File: config.mk
export PLATFORM = asap7
export DESIGN_NAME = uart_rx_core_flat
export DESIGN_NICKNAME = d
export VERILOG_FILES = /design/src/rtl/uart_rx_core_if.sv /design/src/rtl/uart_rx_core.sv /design/src/flat_wrapper.sv
export SDC_FILE = /design/constraint.sdc
export NUM_CORES = 1
export LEC_CHECK = 0
export BUFFER_PORTS_ARGS = -buffer_cell BUFx4_ASAP7_75t_R
export CORE_ASPECT_RATIO = 0.7
export CORE_MARGIN = 1.5
export CORE_UTILIZATION = 53
export CORNER = WC
export DETAILED_ROUTE_END_ITERATION = 10
export PLACE_DENSITY = 0.85
export SYNTH_ARGS = -nofsm -noshare
export SYNTH_HDL_FRONTEND = slang
export SYNTH_SLANG_ARGS = --single-unit
File: constraint.sdc
# times in ps, capacitances in fF
create_clock -name clk -period 455 [get_ports clk]
set_clock_uncertainty 15 [all_clocks]
set_input_delay 45.5 -clock clk [delete_from_list [all_inputs] [get_ports clk]]
set_output_delay 45.5 -clock clk [all_outputs]
set_load 2 [all_outputs]
File: src/rtl/uart_rx_core_if.sv
// -----------------------------------------------------------------------------
// uart_rx_core_if
//   Groups the serial-side inputs and the host-side results of the UART
//   receiver into one bundle.
//
//   Signals
//     rx         serial line into the receiver (idle level 1, asynchronous)
//     s_tick     one-clk pulse at 16x the baud rate from the shared generator
//     dataout    last received data word, held until the next frame completes
//     rx_done    one-clk pulse when a frame completes (good or bad)
//     frame_err  stop bit sampled as 0; valid with rx_done, held until next
//     rx_busy    receiver is somewhere other than idle
//
//   Modports
//     slave      the receiver core itself
//     master     whatever drives the line/tick and consumes the results
// -----------------------------------------------------------------------------
interface uart_rx_core_if #(
   parameter int DBIT = 8
) ();
   logic            rx;
   logic            s_tick;
   logic [DBIT-1:0] dataout;
   logic            rx_done;
   logic            frame_err;
   logic            rx_busy;

   modport slave (
      input  rx,
      input  s_tick,
      output dataout,
      output rx_done,
      output frame_err,
      output rx_busy
   );

   modport master (
      output rx,
      output s_tick,
      input  dataout,
      input  rx_done,
      input  frame_err,
      input  rx_busy
   );
endinterface

File: src/rtl/uart_rx_core.sv
// -----------------------------------------------------------------------------
// uart_rx_core
//   Receive-side UART engine using the 16x oversampling tick. The rx line is
//   brought into the clk domain by a 2-flop synchronizer; a start bit is
//   confirmed at its middle, each data bit is sampled at mid-bit (LSB first)
//   and the stop bit is checked after SB_TICK ticks. Every completed frame
//   gives a one-clk rx_done together with dataout and frame_err.
//
//   Parameters
//     DBIT     data bits per frame, 5..8
//     SB_TICK  s_tick count for the stop phase (16, 24 or 32)
//
//   Ports
//     clk      system clock, rising edge
//     reset    asynchronous, active-high
//     bus      uart_rx_core_if.slave: rx, s_tick in; dataout, rx_done,
//              frame_err, rx_busy out
// -----------------------------------------------------------------------------
module uart_rx_core #(
   parameter int DBIT    = 8,
   parameter int SB_TICK = 16
) (
   input  logic          clk,
   input  logic          reset,
   uart_rx_core_if.slave bus
);

   typedef enum logic [1:0] {
      S_IDLE,
      S_START,
      S_DATA,
      S_STOP
   } state_t;

   // The sample counter is 5 bits so the stop phase can run up to 32 ticks;
   // start and data phases never let it exceed 15.
   localparam logic [4:0] C_MID_START = 5'd7;
   localparam logic [4:0] C_BIT_LAST  = 5'd15;
   localparam logic [4:0] C_STOP_LAST = 5'(SB_TICK - 1);
   localparam logic [2:0] C_LAST_BIT  = 3'(DBIT - 1);

   logic            r_rx_meta;
   logic            r_rx_s;

   state_t          r_state;
   state_t          w_state_nxt;
   logic [4:0]      r_s_cnt;
   logic [4:0]      w_s_cnt_nxt;
   logic [2:0]      r_n_cnt;
   logic [2:0]      w_n_cnt_nxt;
   logic [DBIT-1:0] r_shreg;
   logic [DBIT-1:0] w_shreg_nxt;
   logic [DBIT-1:0] r_dataout;
   logic [DBIT-1:0] w_dataout_nxt;
   logic            r_rx_done;
   logic            w_rx_done_nxt;
   logic            r_frame_err;
   logic            w_frame_err_nxt;

   // Synchronizer resets to the idle level so no false start is seen
   // coming out of reset.
   always_ff @(posedge clk or posedge reset) begin
      if (reset) begin
         r_rx_meta <= 1'b1;
         r_rx_s    <= 1'b1;
      end else begin
         r_rx_meta <= bus.rx;
         r_rx_s    <= r_rx_meta;
      end
   end

   always_ff @(posedge clk or posedge reset) begin
      if (reset) begin
         r_state     <= S_IDLE;
         r_s_cnt     <= '0;
         r_n_cnt     <= '0;
         r_shreg     <= '0;
         r_dataout   <= '0;
         r_rx_done   <= 1'b0;
         r_frame_err <= 1'b0;
      end else begin
         r_state     <= w_state_nxt;
         r_s_cnt     <= w_s_cnt_nxt;
         r_n_cnt     <= w_n_cnt_nxt;
         r_shreg     <= w_shreg_nxt;
         r_dataout   <= w_dataout_nxt;
         r_rx_done   <= w_rx_done_nxt;
         r_frame_err <= w_frame_err_nxt;
      end
   end

   always_comb begin
      w_state_nxt     = r_state;
      w_s_cnt_nxt     = r_s_cnt;
      w_n_cnt_nxt     = r_n_cnt;
      w_shreg_nxt     = r_shreg;
      w_dataout_nxt   = r_dataout;
      w_rx_done_nxt   = 1'b0;
      w_frame_err_nxt = r_frame_err;

      case (r_state)
         // A low line is enough to leave idle; the tick is not needed, so a
         // start right after a completed frame is never missed.
         S_IDLE: begin
            if (!r_rx_s) begin
               w_state_nxt = S_START;
               w_s_cnt_nxt = '0;
            end
         end

         // Re-check the line at the middle of the start bit; a high line
         // there means the falling edge was a glitch.
         S_START: begin
            if (bus.s_tick) begin
               if (r_s_cnt == C_MID_START) begin
                  if (!r_rx_s) begin
                     w_state_nxt = S_DATA;
                     w_s_cnt_nxt = '0;
                     w_n_cnt_nxt = '0;
                  end else begin
                     w_state_nxt = S_IDLE;
                  end
               end else begin
                  w_s_cnt_nxt = r_s_cnt + 5'd1;
               end
            end
         end

         // 16 ticks after the previous mid-point lands on the middle of the
         // next bit; bits arrive LSB first so they shift in from the top.
         S_DATA: begin
            if (bus.s_tick) begin
               if (r_s_cnt == C_BIT_LAST) begin
                  w_s_cnt_nxt = '0;
                  w_shreg_nxt = {r_rx_s, r_shreg[DBIT-1:1]};
                  if (r_n_cnt == C_LAST_BIT) begin
                     w_state_nxt = S_STOP;
                  end else begin
                     w_n_cnt_nxt = r_n_cnt + 3'd1;
                  end
               end else begin
                  w_s_cnt_nxt = r_s_cnt + 5'd1;
               end
            end
         end

         // The frame completes whatever the stop level; a low stop bit is
         // reported through frame_err rather than by dropping the byte.
         S_STOP: begin
            if (bus.s_tick) begin
               if (r_s_cnt == C_STOP_LAST) begin
                  w_dataout_nxt   = r_shreg;
                  w_frame_err_nxt = ~r_rx_s;
                  w_rx_done_nxt   = 1'b1;
                  w_state_nxt     = S_IDLE;
               end else begin
                  w_s_cnt_nxt = r_s_cnt + 5'd1;
               end
            end
         end

         default: begin
            w_state_nxt = S_IDLE;
         end
      endcase
   end

   assign bus.dataout   = r_dataout;
   assign bus.rx_done   = r_rx_done;
   assign bus.frame_err = r_frame_err;
   assign bus.rx_busy   = (r_state != S_IDLE);

endmodule

File: src/flat_wrapper.sv
// flat-port wrapper written by rule: the top's interface ports become plain ports
module uart_rx_core_flat 
#(
   parameter int DBIT    = 8,
   parameter int SB_TICK = 16
)
  (clk, reset, bus_rx, bus_s_tick, bus_dataout, bus_rx_done, bus_frame_err, bus_rx_busy);
  uart_rx_core_if #(.DBIT(DBIT)) bus_i ();
  input  logic clk;
  input  logic reset;
  input wire logic [$bits(bus_i.rx)-1:0] bus_rx;
  input wire logic [$bits(bus_i.s_tick)-1:0] bus_s_tick;
  output wire logic [$bits(bus_i.dataout)-1:0] bus_dataout;
  output wire logic [$bits(bus_i.rx_done)-1:0] bus_rx_done;
  output wire logic [$bits(bus_i.frame_err)-1:0] bus_frame_err;
  output wire logic [$bits(bus_i.rx_busy)-1:0] bus_rx_busy;
  assign bus_i.rx = bus_rx;
  assign bus_i.s_tick = bus_s_tick;
  assign bus_dataout = bus_i.dataout;
  assign bus_rx_done = bus_i.rx_done;
  assign bus_frame_err = bus_i.frame_err;
  assign bus_rx_busy = bus_i.rx_busy;
  uart_rx_core #(.DBIT(DBIT), .SB_TICK(SB_TICK)) u_core (.clk(clk), .reset(reset), .bus(bus_i));
endmodule
==> metrics, run 1 <==
status complete, no violations; WL per Instance between 1.5 and 2 um; DP HPWL 290 um; Async SR Flop Fraction 100%; Vias/cell between 6 and 7; Total Nets Final 217; TritonCTS clock tree done; Syn Std Cell Area roughly 23 um2; Data arrival, critical path 372 ps; CTS clock-pin slew for the worst setup and hold paths 43 ps; DIE WIDTH 10.8 um; DRC 0; chip height 8.49 um; Synth area leaders DFFASRHQNx1, NAND2x1, OA21x2, INVx1, AND2x2; Initial Utilization a little under three fifths; worst skew pair latency 74 ps; CTS Buf Count 5; worst reg-to-reg path cell count 4; routability-driven placement congestion ratio a little over 0.5; final core utilization 69.2%; DRT iter0 DRCs 47; Post-CTS Resized 0; total I/O pin count 15; gr usage total approximately 5.5%; Setup Viol. Count Final 0; wl on M2 around 140 um; WS Path Type reg2out; worst hold path type in2async; post-route setup TNS 0 ps; pins over their slew limit 0; pwr dens ~6600 mW/mm2; Worst VDD drop around 1700 uV; antenna viol nets, final 0; Sink Count 30; fill cell count a little over 200; Most used DFF post-synth DFFASRHQNx1; worst rel slew slack around 35%; Avg Inst Size Synth ~0.15 um2; Post-synth top cells DFFASRHQNx1, INVx1, NAND2x1; CTS H-tree depth 2; M3 WL between 150 and 200 um; largest net degree at the start of global routing 31; WP data required 395 ps; P&R area growth vs syn 21.0%; Synth top area share 49.9%; Antenna Cells 0; sequential-to-total area share from yosys stat between 40 and 50%; fraction of layout cells with a size suffix above 1 between 30% and 40%; synthesized flop and latch total 30; count of final hold-check violations 0; Lkg Pwr 268 nW; vias in the first global route 1450; max-cap violations 0; routed wl M4 about 52 um; Multi-input gate area ~9.6 um2; routed wire length about 400 um; DR pass1 iterations 4; Min Hold Slack 10.9 ps; first-pass GRT wire length about 660 um; Peak Freq around 2300 MHz; min cycle time layout 432 ps; Syn. warnings 1; RSZ-0062 raised after global routing no; Mapped Cells about 160; fin crit share between 90% and 100%; core area around 40 um2; crit start category flip-flop; # rows 19; Distinct cells, synth 27; clk buf depth 2; port bufs 14; cell taking the most area after synthesis DFFASRHQNx1; die area slightly above 90 um2; Storage cell area around 11 um2; Worst Path Max Fanout 8; GRT Residual Overflow 0; Worst Setup End Kind output pin; top-count cell post-synth DFFASRHQNx1; Slew @ Worst Pin around 210 ps; routed vias approximately 1600; Root Driver BUFx2
layer usage:
| layer | vias up | global-route usage [%] | share of wire, % |
|---|---|---|---|
| M1 | 599 | - | - |
| M2 | 866 | 12.3 | 36 |
| M3 | 132 | 10.6 | 48 |
| M4 | 16 | 2.51 | 13 |
| M5 | 0 | 1.56 | 2.8 |
| M6 | 0 | 0 | 0 |
| M7 | - | 0 | 0 |
per-stage QoR:
step,power (mW),std cells,cell area [um2],setup slack (ps)
after floorplan,0.124,184,24.1,6.74
after global placement,0.136,237,26.3,46.0
after detailed placement,0.138,237,26.3,36.3
after CTS,0.181,247,27.3,3.27
after global routing,0.188,251,27.6,8.87
final,0.183,251,27.6,22.7
final cells by class:
class	instances	area share (%)
Clock buffer	7	2.80
Inverter	23	3.70
Multi-Input combinational cell	95	34.7
Sequential cell	30	41.2
Tap cell	38	4.01
Tie cell	30	4.75
Timing Repair Buffer	28	8.87
worst paths after layout:
check	start	endpoint	slack [ps]
setup / recovery	u_core.r_state[1]$_DFFE_PP0P_	bus_rx_busy	23
hold / removal	reset	u_core.r_s_cnt[3]$_DFFE_PP0P_	11
setup reg to reg	u_core.r_s_cnt[2]$_DFFE_PP0P_	u_core.bus.frame_err$_DFFE_PP0P_	26
hold reg to reg	u_core.r_rx_meta$_DFF_PP1_	u_core.r_rx_s$_DFF_PP1_	56
max in group asynchronous	reset	u_core.r_rx_s$_DFF_PP1_	320
min in group clk	bus_rx	u_core.r_rx_meta$_DFF_PP1_	15
sequential cells by signal, summed over array words and instances (netlist names):
register / flops
u_core.r_n_cnt: 3
u_core.bus.frame_err: 1
u_core.r_rx_s: 1
u_core.r_s_cnt: 5
u_core.r_rx_meta: 1
u_core.r_state: 2
u_core.r_shreg: 8
u_core.bus.rx_done: 1
u_core.bus.dataout: 8
cells by family (layout without fill, tap and decap cells):
logic type,Yosys count,in the layout,share of synthesized area [%]
flip-flops,30,30,49.9
other,1,30,0.192
AND/OR/NAND/NOR,51,51,20.7
buffers and inverters,29,58,7.99
AO/OA/AOI/OAI,44,44,21.2
cells in the final DEF (no fill, tap or decap), drive strengths merged:
cell and n:
AND4 1, AO21 10, AND2 10, DFFASRHQN 30, AND3 5, AOI21 7
OA211 2, NAND2 16, OA21 12, OA22 1, OR5 2, OAI21 7
NOR3 1, BUF 35, OAI22 2, NOR2 6, AO22 2, OR4 4
OA222 1, OR2 2, TIEHI 30, OR3 4, INV 23
critical path: stages, from the launching register on:
cell and delay (ps):
DFFASRHQNx1 105, BUFx2 56, NAND2x1 51, BUFx2 49
BUFx4 37
power by group:
part           total [mW]  internal [mW]  switching [mW]  leakage (nW)
clock              0.0432         0.0231          0.0200          13.2
combinational      0.0649         0.0319          0.0329           179
sequential         0.0749         0.0661         0.00864          76.4
total               0.183          0.121          0.0616           268
timing repair:
item                                    in CTS  in global routing
hold buffers                                 2                  0
endpoints found under the setup margin       1                  1
gates cloned                                 0                  0
setup buffers                                1                  4
endpoints found under the hold margin        1                  0
Power figures use the tool's default switching activity.
==> run 2: changes to the inputs <==
Settings changed: CORE_UTILIZATION 53 to 55, PLACE_DENSITY 0.85 to 0.84.
Clock period 455 ps to 405 ps, I/O delays scaled along.
==> metrics, run 2 (synthesized netlist as in run 1, its figures left out) <==
delay-heaviest family, CP simple AND/OR/NAND/NOR gates; first-pass GRT wire length 690 um; gr usage total ~6%; worst skew pair latency around 73 ps; Worst Path Max Fanout 3; largest net degree at the start of global routing 22; Worst Setup End Kind flip-flop; placed inst area 27.0 um2; most frequent cells in the layout DFFASRHQNx1, TIEHIx1, BUFx2; worst reg-to-reg path cell count 5; power share of the clock group 24.3%; vias in the first global route roughly 1600; Levels on crit path 5; P&R area growth vs syn 26.7%; count of final hold-check violations 0; Initial Utilization 58.0%; Sink Count 30; wl on M2 approximately 150 um; Combinational Power Share a little under two fifths; routability-driven placement congestion ratio slightly above 0.5; Vias/cell approximately 6.3; TritonCTS clock tree done; min cycle time layout about 400 ps; routed wire length 422 um; Net Sw Power 0.0708 mW; Peak Freq around 2500 MHz; pwr dens between 7000 and 8000 mW/mm2; pre-CTS setup slack about 6 ps; routed wl M4 between 40 and 50 um; Min Hold Slack between 10 and 15 ps; die area 89.7 um2; WL per Instance around 1.6 um; CTS H-tree depth 2; Root Driver BUFx2; DP HPWL a little over 300 um; Storage cell area roughly 11 um2; Worst VDD drop 1850 uV; antenna viol nets, final 0; max-cap violations 0; Antenna Cells 0; fill cell count ~200; GRT Residual Overflow 0; port bufs 14; final instance area roughly 29 um2; Multi-input gate area between 9 and 10 um2; Total Nets Final between 200 and 250; CP bufs+invs 0; Slew @ Worst Pin roughly 140 ps; chip height between 8 and 9 um; final core utilization around three quarters; DIE WIDTH approximately 11 um; total I/O pin count 15; DRC 0; CTS clock-pin slew for the worst setup and hold paths ~42 ps; Seq pwr share just under 40%; dpl cells 245; Max stage delay on crit path around 100 ps; core area a little under 40 um2; worst reg2reg setup slack between 1 and 1.5 ps; clk buf depth 2; crit start category flip-flop; worst hold path type in2reg; Design Power around 0.21 mW; post-route setup TNS 0 ps; crit path cell chain OR3x1 > OR3x1 > OR5x1 > OAI21x1 > OA21x2; status complete, no violations; most used cell, CP OR3x1; Int Pwr 0.142 mW; fin crit share between 90% and 100%; WP data required between 400 and 500 ps; Final WS setup ~1.1 ps; switching share of total power 33.2%; CTS Buf Count 5; reg2reg end u_core.r_n_cnt[1]$_DFFE_PP0P_; # rows 19; RSZ-0062 raised after global routing yes; worst rel slew slack between 50% and 60%; Data arrival, critical path around 440 ps; Critical-path top delay cell DFFASRHQNx1; Lkg Pwr 298 nW; fraction of layout cells with a size suffix above 1 between 30% and 40%; Non-Filler Instances 262; routed vias 1646; pins over their slew limit 0; DR pass1 iterations 3; CP Launch Point u_core.r_s_cnt[2]$_DFFE_PP0P_; DRT iter0 DRCs 38; M3 WL roughly 220 um; Setup crit end u_core.r_n_cnt[1]$_DFFE_PP0P_; WS Path Type reg2reg; Reg-to-Reg Start u_core.r_s_cnt[2]$_DFFE_PP0P_; Setup Viol. Count Final 0
==> run 2: metal layers <==
layer	vias up	share of wire [%]	GRT usage, %
M2	903	36	12.6
M1	620	-	-
M6	0	0	0
M5	0	2.4	1.45
M7	-	0	0
M4	13	10	2.45
M3	110	51	12.8
==> run 2: cell type report <==
| cell class | count | share of cell area, % |
|---|---|---|
| clock buffers | 8 | 3.08 |
| inverters | 23 | 3.53 |
| multi-input cells | 95 | 33.6 |
| flip-flops and latches | 30 | 39.4 |
| well taps | 38 | 3.84 |
| tie cells | 30 | 4.54 |
| repair buffers | 38 | 12.1 |
==> run 2: worst min path at each step <==
stage,startpoint,slack (ps),cells after the start,end
after global placement,bus_rx,44,1,u_core.r_rx_meta$_DFF_PP1_
after detailed placement,bus_rx,44,1,u_core.r_rx_meta$_DFF_PP1_
after global routing,bus_rx,7,3,u_core.r_rx_meta$_DFF_PP1_
after floorplan,bus_rx,7,0,u_core.r_rx_meta$_DFF_PP1_
after CTS,bus_rx,8,3,u_core.r_rx_meta$_DFF_PP1_
final,bus_rx,11,3,u_core.r_rx_meta$_DFF_PP1_
==> run 2: worst min-delay path, stage by stage <==
cell and delay [ps]:
BUFx2 23, BUFx4 37, BUFx2 28
==> run 2: power by group through the flow <==
stage / Clock (mW) / Combinational (mW) / Sequential, mW
after global routing: 0.0540 / 0.0828 / 0.0826
after floorplan: 0 / 0.0514 / 0.0878
final: 0.0516 / 0.0794 / 0.0819
after detailed placement: 0 / 0.0745 / 0.0837
after global placement: 0 / 0.0722 / 0.0834
after CTS: 0.0520 / 0.0756 / 0.0819
==> run 2: timing repair <==
action / CTS / global route
endpoints found under the hold margin: 19 / 0
setup buffers: 1 / 5
hold buffers: 3 / 0
setup endpoints to repair: 2 / 14
resized for setup: 1 / 2
pin swaps: 0 / 2
==> run 3: changes to the inputs <==
Settings changed: BUFFER_PORTS_ARGS -buffer_cell BUFx4_ASAP7_75t_R to unset, DONT_BUFFER_PORTS set to 1, PLACE_DENSITY 0.84 to 0.81.
==> metrics, run 3 (synthesized netlist as in run 1, its figures left out) <==
WP data required ~440 ps; pre-CTS setup slack 2.91 ps; Slew @ Worst Pin 135 ps; status complete, no violations; TritonCTS clock tree done; count of final hold-check violations 0; final core utilization just over 70%; Initial Utilization 58.0%; placed inst area 25.8 um2; Total Nets Final 219; RSZ-0062 raised after global routing yes; clk buf depth 2; min cycle time layout roughly 400 ps; Worst VDD drop roughly 2100 uV; worst rel slew slack between 50% and 60%; dpl cells 233; Worst Setup End Kind flip-flop; Root Driver BUFx2; worst skew pair latency ~73 ps; crit start category flip-flop; P&R area growth vs syn 21.9%; routed vias around 1600; CTS Buf Count 5; CTS clock-pin slew for the worst setup and hold paths roughly 43 ps; worst hold path type in2async; Data arrival, critical path roughly 430 ps; Sink Count 30; DR pass1 iterations 2; post-route setup TNS 0 ps; Min Hold Slack around 17 ps; routability-driven placement congestion ratio ~0.52; total I/O pin count 15; routed wire length approximately 420 um; most frequent cells in the layout DFFASRHQNx1, TIEHIx1, BUFx2; worst reg2reg setup slack roughly 4.1 ps; max-cap violations 0; WS Path Type reg2reg; Non-Filler Instances around 250; Lkg Pwr between 200 and 300 nW; pins over their slew limit 0; # rows 19; largest net degree at the start of global routing 20; DRC 0; gr usage total between 6 and 7%; chip height between 8 and 9 um; Design Power 0.203 mW; first-pass GRT wire length ~700 um; Setup Viol. Count Final 0; GRT Residual Overflow 0; core area between 30 and 40 um2; DP HPWL slightly above 300 um; DIE WIDTH between 10 and 15 um; DRT iter0 DRCs 32; vias in the first global route between 1000 and 1500; Vias/cell between 6 and 7; port bufs 0; Final WS setup roughly 4.1 ps; final instance area around 28 um2; Peak Freq 2490 MHz; antenna viol nets, final 0; Antenna Cells 0; fin crit share 99.0%; CTS H-tree depth 2; fraction of layout cells with a size suffix above 1 about 32%; die area approximately 90 um2; Worst Path Max Fanout 3; pwr dens 7310 mW/mm2; WL per Instance about 1.6 um
==> run 3: path summary, 6_finish.rpt <==
path	start	to	depth (start not counted)
hold / removal	reset	u_core.r_shreg[4]$_DFFE_PP0P_	4
min in group clk	bus_s_tick	u_core.r_s_cnt[4]$_DFFE_PP0P_	4
max in group asynchronous	reset	u_core.r_rx_meta$_DFF_PP1_	4
setup / recovery	u_core.r_s_cnt[1]$_DFFE_PP0P_	u_core.r_n_cnt[1]$_DFFE_PP0P_	5
hold reg to reg	u_core.r_rx_meta$_DFF_PP1_	u_core.r_rx_s$_DFF_PP1_	1
setup reg to reg	u_core.r_s_cnt[1]$_DFFE_PP0P_	u_core.r_n_cnt[1]$_DFFE_PP0P_	5
==> run 3: area by class of cell <==
class / instances / area (um2)
Timing Repair Buffer: 30 / 2.58
Tie cell: 30 / 1.31
Clock buffer: 7 / 0.773
Inverter: 23 / 1.02
Fill cell: 206 / 11.5
Sequential cell: 30 / 11.4
Tap cell: 38 / 1.11
Multi-Input combinational cell: 95 / 9.64
==> run 3: timing repair <==
item / in CTS / in global routing
hold buffers: 7 / 0
gates resized for setup: 0 / 2
endpoints found under the setup margin: 10 / 11
setup buffers: 4 / 2
hold endpoints to repair: 20 / 0
pin swaps: 1 / 2
==> run 3: where the power goes <==
part | switching (mW) | internal (mW)
clock | 0.0226 | 0.0260
combinational | 0.0383 | 0.0343
sequential | 0.00762 | 0.0743
total | 0.0685 | 0.135
==> run 3: worst max-delay path, cell delays in order (launching register included) <==
cell         delay [ps]
DFFASRHQNx1         102
OR3x1                57
OR3x1                58
OR5x1                84
OAI21x1              24
OA21x2               34
==> run 3: layer usage <==
metal | GRT usage [%] | wire [um] | vias to the layer above
M1 | - | - | 603
M2 | 13.7 | 147 | 837
M3 | 12.6 | 209 | 111
M4 | 2.50 | 52 | 13
M5 | 1.55 | 8 | 0
M6 | 0 | 0 | 0
M7 | 0 | 0 | -
